### config.mk
export PLATFORM = ihp-sg13g2
export DESIGN_NAME = riscv_mem_arbiter
export DESIGN_NICKNAME = d
export VERILOG_FILES = /design/src/rtl/riscv_mem_arbiter.sv
export SDC_FILE = /design/constraint.sdc
export NUM_CORES = 1
export LEC_CHECK = 0
export BUFFER_PORTS_ARGS = -buffer_cell sg13g2_buf_1
export CELL_PAD_IN_SITES_DETAIL_PLACEMENT = 2
export CELL_PAD_IN_SITES_GLOBAL_PLACEMENT = 2
export CORE_UTILIZATION = 35
export CTS_CLUSTER_DIAMETER = 100
export DETAILED_ROUTE_END_ITERATION = 6
export PLACE_DENSITY = 0.95
export REMOVE_ABC_BUFFERS = 1
export SLEW_MARGIN = 20
export SYNTH_ARGS = -nofsm -noshare
export SYNTH_HDL_FRONTEND = slang
export SYNTH_SLANG_ARGS = --single-unit
### constraint.sdc
create_clock -name clk -period 1.6 [get_ports clk]
set_input_delay 0.24 -clock clk [delete_from_list [all_inputs] [get_ports clk]]
set_output_delay 0.24 -clock clk [all_outputs]
set_load 0.005 [all_outputs]
### src/rtl/riscv_mem_arbiter.sv
// Lets the instruction-fetch port and the data port share one single-ported memory.
// One transaction in flight; data wins ties until the anti-starvation counter saturates.
module riscv_mem_arbiter #(
    parameter int MAX_D_STREAK   = 4,
    parameter int TIMEOUT_CYCLES = 16
) (
    input  logic        clk,
    input  logic        rst,
    input  logic        i_req,
    input  logic [31:0] i_addr,
    output logic        i_done,
    output logic [31:0] i_rdata,
    input  logic        d_req,
    input  logic        d_we,
    input  logic [31:0] d_addr,
    input  logic [31:0] d_wdata,
    input  logic [3:0]  d_be,
    output logic        d_done,
    output logic [31:0] d_rdata,
    output logic        err,
    output logic        mem_req,
    output logic        mem_we,
    output logic [31:0] mem_addr,
    output logic [31:0] mem_wdata,
    output logic [3:0]  mem_be,
    input  logic        mem_gnt,
    input  logic        mem_rvalid,
    input  logic [31:0] mem_rdata
);
    localparam int SW = $clog2(MAX_D_STREAK + 1);
    localparam int TW = $clog2(TIMEOUT_CYCLES);
    localparam logic [SW-1:0] STREAK_MAX = SW'(MAX_D_STREAK);
    localparam logic [TW-1:0] TIMER_LAST = TW'(TIMEOUT_CYCLES - 1);

    typedef enum logic [1:0] {S_IDLE, S_REQ, S_WAIT, S_RESP} state_t;

    state_t        r_state;
    logic [SW-1:0] r_d_streak;
    logic [TW-1:0] r_timer;
    logic          r_owner_d;
    logic          r_mem_req;
    logic          r_mem_we;
    logic [31:0]   r_mem_addr;
    logic [31:0]   r_mem_wdata;
    logic [3:0]    r_mem_be;
    logic          r_i_done;
    logic [31:0]   r_i_rdata;
    logic          r_d_done;
    logic [31:0]   r_d_rdata;
    logic          r_err;

    logic          w_grant_d;
    logic          w_timeout;
    logic          w_rvalid_ok;
    logic          w_finish;
    logic [31:0]   w_fin_data;

    assign w_grant_d   = d_req && (!i_req || (r_d_streak != STREAK_MAX));
    assign w_timeout   = (r_timer == TIMER_LAST);
    assign w_rvalid_ok = (r_state == S_WAIT) && mem_rvalid;
    // A completion on the last allowed cycle beats the timeout.
    assign w_finish    = w_rvalid_ok ||
                         (((r_state == S_REQ) || (r_state == S_WAIT)) && w_timeout);
    assign w_fin_data  = (w_rvalid_ok && !r_mem_we) ? mem_rdata : 32'h0;

    always_ff @(posedge clk) begin
        if (rst) begin
            r_state     <= S_IDLE;
            r_d_streak  <= '0;
            r_timer     <= '0;
            r_owner_d   <= 1'b0;
            r_mem_req   <= 1'b0;
            r_mem_we    <= 1'b0;
            r_mem_addr  <= '0;
            r_mem_wdata <= '0;
            r_mem_be    <= '0;
            r_i_done    <= 1'b0;
            r_i_rdata   <= '0;
            r_d_done    <= 1'b0;
            r_d_rdata   <= '0;
            r_err       <= 1'b0;
        end else begin
            case (r_state)
                S_IDLE: begin
                    if (d_req || i_req) begin
                        r_state   <= S_REQ;
                        r_timer   <= '0;
                        r_mem_req <= 1'b1;
                        if (w_grant_d) begin
                            r_owner_d   <= 1'b1;
                            r_mem_we    <= d_we;
                            r_mem_addr  <= d_addr;
                            r_mem_wdata <= d_wdata;
                            r_mem_be    <= d_be;
                            // Streak only grows while a fetch is being held off.
                            if (!i_req)
                                r_d_streak <= '0;
                            else if (r_d_streak != STREAK_MAX)
                                r_d_streak <= r_d_streak + SW'(1);
                        end else begin
                            r_owner_d   <= 1'b0;
                            r_mem_we    <= 1'b0;
                            r_mem_addr  <= i_addr;
                            r_mem_wdata <= '0;
                            r_mem_be    <= 4'hF;
                            r_d_streak  <= '0;
                        end
                    end
                end
                S_REQ, S_WAIT: begin
                    if (w_finish) begin
                        r_state   <= S_RESP;
                        r_mem_req <= 1'b0;
                        r_i_done  <= !r_owner_d;
                        r_d_done  <= r_owner_d;
                        r_i_rdata <= r_owner_d ? 32'h0 : w_fin_data;
                        r_d_rdata <= r_owner_d ? w_fin_data : 32'h0;
                        r_err     <= !w_rvalid_ok;
                    end else begin
                        r_timer <= r_timer + TW'(1);
                        if ((r_state == S_REQ) && mem_gnt) begin
                            r_state   <= S_WAIT;
                            r_mem_req <= 1'b0;
                        end
                    end
                end
                default: begin
                    r_state   <= S_IDLE;
                    r_i_done  <= 1'b0;
                    r_d_done  <= 1'b0;
                    r_i_rdata <= '0;
                    r_d_rdata <= '0;
                    r_err     <= 1'b0;
                end
            endcase
        end
    end

    assign mem_req   = r_mem_req;
    assign mem_we    = r_mem_we;
    assign mem_addr  = r_mem_addr;
    assign mem_wdata = r_mem_wdata;
    assign mem_be    = r_mem_be;
    assign i_done    = r_i_done;
    assign i_rdata   = r_i_rdata;
    assign d_done    = r_d_done;
    assign d_rdata   = r_d_rdata;
    assign err       = r_err;
endmodule

==> flow_summary.json, run 1 <==
{
  "outcome": "finished, violations left",
  "violations": "fanout limit",
  "clkLatencyLatePin_ns": 0.38,
  "hold_class": "in2reg",
  "firstDrtPassIters": 4,
  "io_buffers": 275,
  "die_w_um": 222,
  "critPathKind": "reg2reg",
  "nWellTaps": 0,
  "synth_warnings": 1,
  "fin_cells": 1166,
  "clock-root-buffer": "buf_8",
  "period_share": 0.926,
  "power.density_nw_per_um2": 646,
  "regArea_um2": 7200,
  "grt_pass1_wl_mm": 58.3,
  "drc": 0,
  "yosys_most_used_dff": "dfrbpq_1",
  "synthTopCellsByArea": "dfrbpq_1, nor2_1, o21ai_1",
  "power.leakage_uw": 1.18,
  "rsz0062_at_grt": "false",
  "wirelength_mm": 40.1,
  "hold_start": "d_be[0]",
  "crit_path_start": "r_d_streak[0]",
  "synth.top_cell.area_share": 0.589,
  "yosysSeqAreaShare": 0.589,
  "fill_cells": 2246,
  "dp.cells": 1104,
  "diodes": 0,
  "crit_path_end_kind": "register",
  "r2r-start": "r_d_streak[0]",
  "cp.arrival_ns": 1.69,
  "cts_num_sinks": 147,
  "core_area_um2": 34500,
  "syn_avg_cell_area_um2": 18.4,
  "yosys.cell_count.top_type": "dfrbpq_1",
  "drive_gt1_frac": 0.0575,
  "synthDistinctLibCells": 31,
  "fmax_mhz": 675,
  "rr_worst_depth": 7,
  "clock_skew_ns": 0.0123,
  "tightest_slew_ns": 0.313,
  "synthCells": 663,
  "synth_area_leader_cell": "dfrbpq_1",
  "grt_pass1_vias": 7018,
  "rows": 49,
  "ios": 276,
  "gp_congestion": 0.608,
  "die_h_um": 222,
  "dieArea_um2": 49200,
  "ys_ff_latch": 147,
  "syn_to_final_growth_pct": 36.3,
  "dpl.hpwl_mm": 28.7,
  "final.min_clock_period_ns": 1.48,
  "grt_util_all_layers": 0.107,
  "setup_viol": 0,
  "drv_fanout": 1,
  "htree_levels": 5,
  "numCtsBuffers": 49,
  "slew_headroom": 0.875,
  "via_per_inst": 5.42,
  "hold_depth": 3,
  "start_util": 0.354,
  "final_nets": 1294,
  "synthTopCellsByCount": "dfrbpq_1, nor2_1, o21ai_1",
  "synth_area_um2": 12200,
  "ir_worst_vdd_mv": 13.6,
  "grt_max_degree": 17,
  "clk_pin_slew_worst_paths_ns": 0.03,
  "antenna_found_initial": 0,
  "cap_violations": 0,
  "cts_buffer_depth": 3,
  "hold_slack_ns": 0.0448,
  "drt_iter0_drc": 276,
  "crit_fanout": 8,
  "ant_nets": 0,
  "grt_overflow": 0,
  "multiInputGateArea_um2": 4130,
  "reg2reg_slack_ns": 0.12,
  "vias": 6324,
  "cts_tree": "done",
  "critical_path_required_ns": 1.80,
  "final_hold_viol_count": 0,
  "finalMaxSlewViolations": 0,
  "wl_per_cell_um": 34.4,
  "critical_path.startpoint_type": "register"
}
==> kinds of logic after synthesis <==
kind of cell | after synthesis | synth area share
xor gates and xnor gates | 2 | 0.00238
muxes | 32 | 0.0475
AOI/OAI and AO/OA | 133 | 0.108
DFF | 147 | 0.589
buffers and inverters | 74 | 0.0726
other | 1 | 0.000594
and+or+nand+nor | 274 | 0.179
==> report_power, final <==
part	internal, uW	switching, uW	total, uW
logic	348	600	949
registers	5270	98.9	5370
clock network	2990	1450	4440
==> per-layer routing <==
metal	track usage	wire length, um	vias to the layer above
Metal5	0	0	-
Metal4	0.00286	708	0
Metal3	0.162	17200	95
Metal2	0.277	22100	3024
Metal1	-	-	3205
==> cell usage in the layout (no fill, tap or decap) <==
cell and n:
mux2_1 32, xnor2_1 2, tiehi 147, and4_1 1, buf_8 33, nand4_1 2, nor2b_1 3, a21oi_2 1
nand3_1 3, nor2_1 110, nand2_1 70, inv_1 32, dfrbpq_1 147, a221oi_1 5, and2_1 2, buf_2 11
buf_1 336, a21o_1 5, or2_1 4, a22oi_1 37, or4_1 1, nand3b_1 1, nand2b_1 36, nor2_2 1
o21ai_1 75, a21oi_1 10, buf_16 16, or3_1 1, nand2b_2 2, nor3_1 37, buf_4 3
==> stage by stage <==
| stage | cell area, um2 | util | total power [uW] | TNS, ns | setup slack, ns |
|---|---|---|---|---|---|
| 2_1_floorplan | 12500 | - | 5820 | -57.19 | -1.04 |
| 3_3_place_gp | 15100 | 0.437 | 6240 | 0 | 0.209 |
| 3_5_place_dp | 15100 | 0.437 | 6300 | 0 | 0.204 |
| 4_1_cts | 16600 | 0.483 | 10800 | 0 | 0.0783 |
| 5_1_grt | 16700 | 0.483 | 11100 | 0 | 0.0169 |
| 6_report | 16700 | 0.483 | 10800 | 0 | 0.118 |
==> sequential cells by signal, indices dropped and copies added, names as in the netlist, 2 cells and up <==
name        cells
d_rdata        32
i_rdata        32
mem_addr       32
mem_be          4
mem_wdata      32
r_d_streak      3
r_state         2
r_timer         4
==> worst paths after layout <==
| check | endpoint |
|---|---|
| worst min-delay path | mem_be[0] |
| worst min register to register | d_rdata[0] |
| worst max-delay path | mem_wdata[16] |
| worst max register to register | mem_wdata[16] |
==> repair_timing <==
action | in CTS | in global routing
resized for setup | 0 | 2
hold buffers | 0 | 0
setup endpoints to repair | 0 | 2
setup buffers | 0 | 0
==> area by class of cell <==
type,instances,area share
clock buffer,49,0.0903
clock inverter,13,0.00425
inverter,19,0.00621
multi-input combinational,441,0.248
sequential,147,0.432
tie,147,0.0641
timing repair buffer,350,0.155
==> worst max-delay path: stages (launching register included) <==
cell and delay (ns):
dfrbpq_1 0.25, nand2b_2 0.14, o21ai_1 0.10, buf_2 0.16, nor2_2 0.19, buf_2 0.19, a22oi_1 0.11, nor2_1 0.19
(Power assumes the default switching activity.)
==> inputs of run 2 (changes only) <==
BUFFER_PORTS_ARGS = unset   (was -buffer_cell sg13g2_buf_1)
DONT_BUFFER_PORTS = 1   (was unset)
PLACE_DENSITY = 0.84   (was 0.95)
TNS_END_PERCENT = 5   (was unset)
==> flow_summary.json, run 2 (synthesis gave the netlist of run 1 again) <==
{
  "outcome": "finished, violations left",
  "violations": "hold timing, fanout limit",
  "crit_path_end_kind": "register",
  "drv_fanout": 1,
  "grt_util_all_layers": 0.0878,
  "cp_top_family": "buffers and inverters",
  "clock_skew_ns": 0.0111,
  "power.leakage_uw": 1.27,
  "firstDrtPassIters": 4,
  "grt_max_degree": 101,
  "finalMaxSlewViolations": 0,
  "ant_nets": 0,
  "critPathKind": "reg2reg",
  "cap_violations": 0,
  "io_buffers": 0,
  "grt_pass1_vias": 6081,
  "cts_num_sinks": 147,
  "clkLatencyLatePin_ns": 0.37,
  "drive_gt1_frac": 0.0684,
  "final_hold_viol_count": 42,
  "setup_viol": 0,
  "cp.arrival_ns": 1.63,
  "rows": 49,
  "clock_power_share": 0.413,
  "critical_path_required_ns": 1.85,
  "ios": 276,
  "slowest_stage": "dfrbpq_1",
  "wirelength_mm": 32.5,
  "switchingPower_uw": 1940,
  "path_buf_inv": 2,
  "max_stage_delay_ns": 0.22,
  "diodes": 0,
  "drc": 0,
  "rsz0062_at_grt": "false",
  "combPwrFrac": 0.072,
  "cts_buffer_depth": 3,
  "drt_iter0_drc": 178,
  "ir_worst_vdd_mv": 8.61,
  "gp_congestion": 0.609,
  "place_area_um2": 13000,
  "dpl.hpwl_mm": 22.6,
  "nWellTaps": 0,
  "fill_cells": 2174,
  "core_area_um2": 34500,
  "final_cell_mix": "dfrbpq_1, tiehi, nor2_1",
  "period_share": 0.866,
  "power.density_nw_per_um2": 677,
  "crit_fanout": 8,
  "wl_per_cell_um": 34.8,
  "numCtsBuffers": 49,
  "cts_tree": "done",
  "r2r-start": "r_d_streak[0]",
  "hold_slack_ns": -0.0439,
  "crit_path_start": "r_d_streak[0]",
  "htree_levels": 5,
  "via_per_inst": 5.71,
  "dieArea_um2": 49200,
  "vias": 5342,
  "final.min_clock_period_ns": 1.39,
  "syn_to_final_growth_pct": 27.4,
  "clock-root-buffer": "buf_8",
  "critical_path.startpoint_type": "register",
  "hold_start": "rst",
  "fin_tns_setup_ns": 0,
  "antenna_found_initial": 0,
  "grt_overflow": 0,
  "slew_headroom": 0.853,
  "final_nets": 1063,
  "clk_pin_slew_worst_paths_ns": 0.03,
  "hold_class": "in2reg",
  "die_w_um": 222,
  "tightest_slew_ns": 0.369,
  "internal_power_uw": 8590,
  "cts_resized": 0,
  "fmax_mhz": 722,
  "swShare": 0.184,
  "grt_pass1_wl_mm": 48.5,
  "crit_chain": "nand2b_2, o21ai_1, buf_4, buf_2, mux2_1, nor2_1, nor3_1",
  "start_util": 0.354,
  "die_h_um": 222,
  "seq_power_share": 0.515,
  "final_area_um2": 15600
}
[run 2: what timing repair did]
item	4_1_cts	5_1_grt
hold buffers	55	2
endpoints found under the hold margin	79	2
setup buffers	0	0
[run 2: per-stage QoR]
step	hold WS (ns)	utilization	worst slack (ns)	power, uW	std cells
6_report	-0.0439	0.451	0.214	10500	935
5_1_grt	0.000909	0.451	0.0802	10900	935
4_1_cts	0.000640	0.450	0.205	10600	931
3_5_place_dp	0.296	0.378	0.221	6100	814
3_3_place_gp	0.291	0.378	0.304	6080	814
2_1_floorplan	0.270	-	-1.04	5820	754
[run 2: cell type report]
cell class / instances / area [um2] / share of cell area
clock buffers: 49 / 1500 / 0.0966
tie cells: 147 / 1070 / 0.0685
flip-flops and latches: 147 / 7200 / 0.463
repair buffers: 119 / 1500 / 0.0961
clock inverters: 13 / 70.8 / 0.00455
inverters: 19 / 103 / 0.00664
multi-input cells: 441 / 4120 / 0.265
[run 2: power groups by stage]
stage,logic (uW),clock network [uW],registers (uW)
after floorplan,433,0,5390
after global placement,615,0,5460
after detailed placement,635,0,5470
after CTS,729,4420,5430
after global routing,853,4630,5440
final,758,4350,5420
[run 2: path summary, 6_finish.rpt]
| kind | endpoint | slack, ns | cells past startpoint |
|---|---|---|---|
| max | mem_addr[10] | 0.21 | 7 |
| min | mem_addr[4] | -0.04 | 1 |
| max reg2reg | mem_addr[10] | 0.21 | 7 |
| min reg2reg | d_rdata[7] | 0.30 | 2 |
[run 2: metal layers]
metal   vias to the layer above  GRT usage  wire, um
Metal2                     2567      0.210     17000
Metal5                        -          0         0
Metal4                        0          0       145
Metal1                     2736          -         -
Metal3                       39      0.146     15300
[run 2: worst reg2reg max path: cells and delay by family, from the launching register on]
family                 cells  stage delay [ns]
AO/OA/AOI/OAI              1             0.19
buffers and inverters      2             0.37
flip-flops                 1             0.22
multiplexers               1             0.19
AND/OR/NAND/NOR            3             0.30
==> inputs of run 3 (changes only) <==
CORE_MARGIN = 17   (was unset)
CTS_CLUSTER_SIZE = 6   (was unset)
PLACE_DENSITY = unset   (was 0.84)
PLACE_DENSITY_LB_ADDON = 0.3   (was unset)
==> flow_summary.json, run 3 (synthesis gave the netlist of run 1 again) <==
{
  "fmax_mhz": 695,
  "rows": 48,
  "io_buffers": 0,
  "core_area_um2": 33800,
  "nWellTaps": 0,
  "finalMaxSlewViolations": 0,
  "drt_iter0_drc": 174,
  "final_hold_viol_count": 62,
  "numCtsBuffers": 49,
  "period_share": 0.899,
  "multiInputGateArea_um2": 4120,
  "final_nets": 1060,
  "hold_class": "in2reg",
  "power.total_uw": 10500,
  "critical_path.startpoint_type": "register",
  "tightest_slew_ns": 0.286,
  "gp_congestion": 0.592,
  "antenna_found_initial": 0,
  "grt_pass1_vias": 5879,
  "final.min_clock_period_ns": 1.44,
  "postLayoutSetupSlackWorst_ns": 0.161,
  "regArea_um2": 7200,
  "grt_max_degree": 99,
  "hold_slack_ns": -0.0360,
  "clk_pin_slew_worst_paths_ns": 0.03,
  "cts_num_sinks": 147,
  "rr_worst_depth": 8,
  "final_area_um2": 15500,
  "drc": 0,
  "cts_buffer_depth": 3,
  "cp.arrival_ns": 1.67,
  "syn_to_final_growth_pct": 26.9,
  "ant_nets": 0,
  "wl_per_cell_um": 34.8,
  "via_per_inst": 5.65,
  "vias": 5265,
  "dieArea_um2": 48800,
  "drv_fanout": 1,
  "power.leakage_uw": 1.22,
  "violations": "hold timing, fanout limit",
  "htree_levels": 5,
  "rsz0062_at_grt": "false",
  "dpl.hpwl_mm": 23.7,
  "hold_depth": 1,
  "fill_cells": 2137,
  "place_area_um2": 13000,
  "slew_headroom": 0.886,
  "start_util": 0.362,
  "outcome": "finished, violations left",
  "cts_tree": "done",
  "ir_worst_vdd_mv": 12.4,
  "diodes": 0,
  "critical_path_required_ns": 1.83,
  "cts_resized": 0,
  "cts_setup_buffers": 0,
  "critPathKind": "reg2reg",
  "power.density_nw_per_um2": 678,
  "place_ws_ns": 0.181,
  "drive_gt1_frac": 0.0783,
  "grt_pass1_wl_mm": 48.0,
  "clkLatencyLatePin_ns": 0.36,
  "clock_skew_ns": 0.00424,
  "final_cell_mix": "dfrbpq_1, tiehi, nor2_1",
  "wirelength_mm": 32.4,
  "crit_path_end_kind": "register",
  "cap_violations": 0,
  "grt_overflow": 0,
  "grt_util_all_layers": 0.0873,
  "ios": 276,
  "utilization": 0.459,
  "setup_viol": 0,
  "die_h_um": 221,
  "crit_fanout": 8,
  "die_w_um": 221,
  "clock-root-buffer": "buf_8",
  "firstDrtPassIters": 4
}
-- run 3: cell count changes in the layout (fill, tap and decap cells not counted), sizes merged --
cell and delta:
dlygate4sd3 -4, buf +1
-- run 3: layout make-up --
cell class / count / share of cell area
clock inverter: 13 / 0.00456
inverter: 19 / 0.00667
multi-input combinational: 441 / 0.266
clock buffer: 49 / 0.0970
sequential: 147 / 0.464
tie: 147 / 0.0688
timing repair buffer: 116 / 0.0929
-- run 3: layer usage --
metal	wire, um	share of wire	vias to the layer above	global-route usage
Metal1	-	-	2735	-
Metal5	0	0	-	0
Metal3	14500	0.45	23	0.140
Metal4	113	0.0035	0	0
Metal2	17800	0.55	2507	0.218
-- run 3: final timing paths --
check	startpoint	endpoint	slack [ns]
worst max-delay path	r_state[0]	i_rdata[8]	0.16
worst min-delay path	rst	mem_addr[28]	-0.04
worst max register to register	r_state[0]	i_rdata[8]	0.16
worst min register to register	d_rdata[13]	d_rdata[13]	0.30
-- run 3: power by group --
part / internal, uW / switching, uW
logic: 333 / 425
clock network: 2990 / 1330
registers: 5280 / 153
-- run 3: repair_timing --
action,in CTS,in global routing
endpoints found under the hold margin,85,2
setup endpoints to repair,0,0
hold buffers,51,2
-- run 3: metrics by stage --
stage,setup TNS [ns],std cells
after floorplan,-57.19,754
after global placement,0,812
after detailed placement,0,814
after CTS,0,927
after global routing,0,932
final,0,932
-- run 3: worst max-delay path: stages, from the launching register on --
cell      delay (ns)
dfrbpq_1        0.25
buf_1           0.13
inv_1           0.11
nand3_1         0.11
a21oi_2         0.18
buf_1           0.16
buf_1           0.18
nand2_1         0.14
o21ai_1         0.06
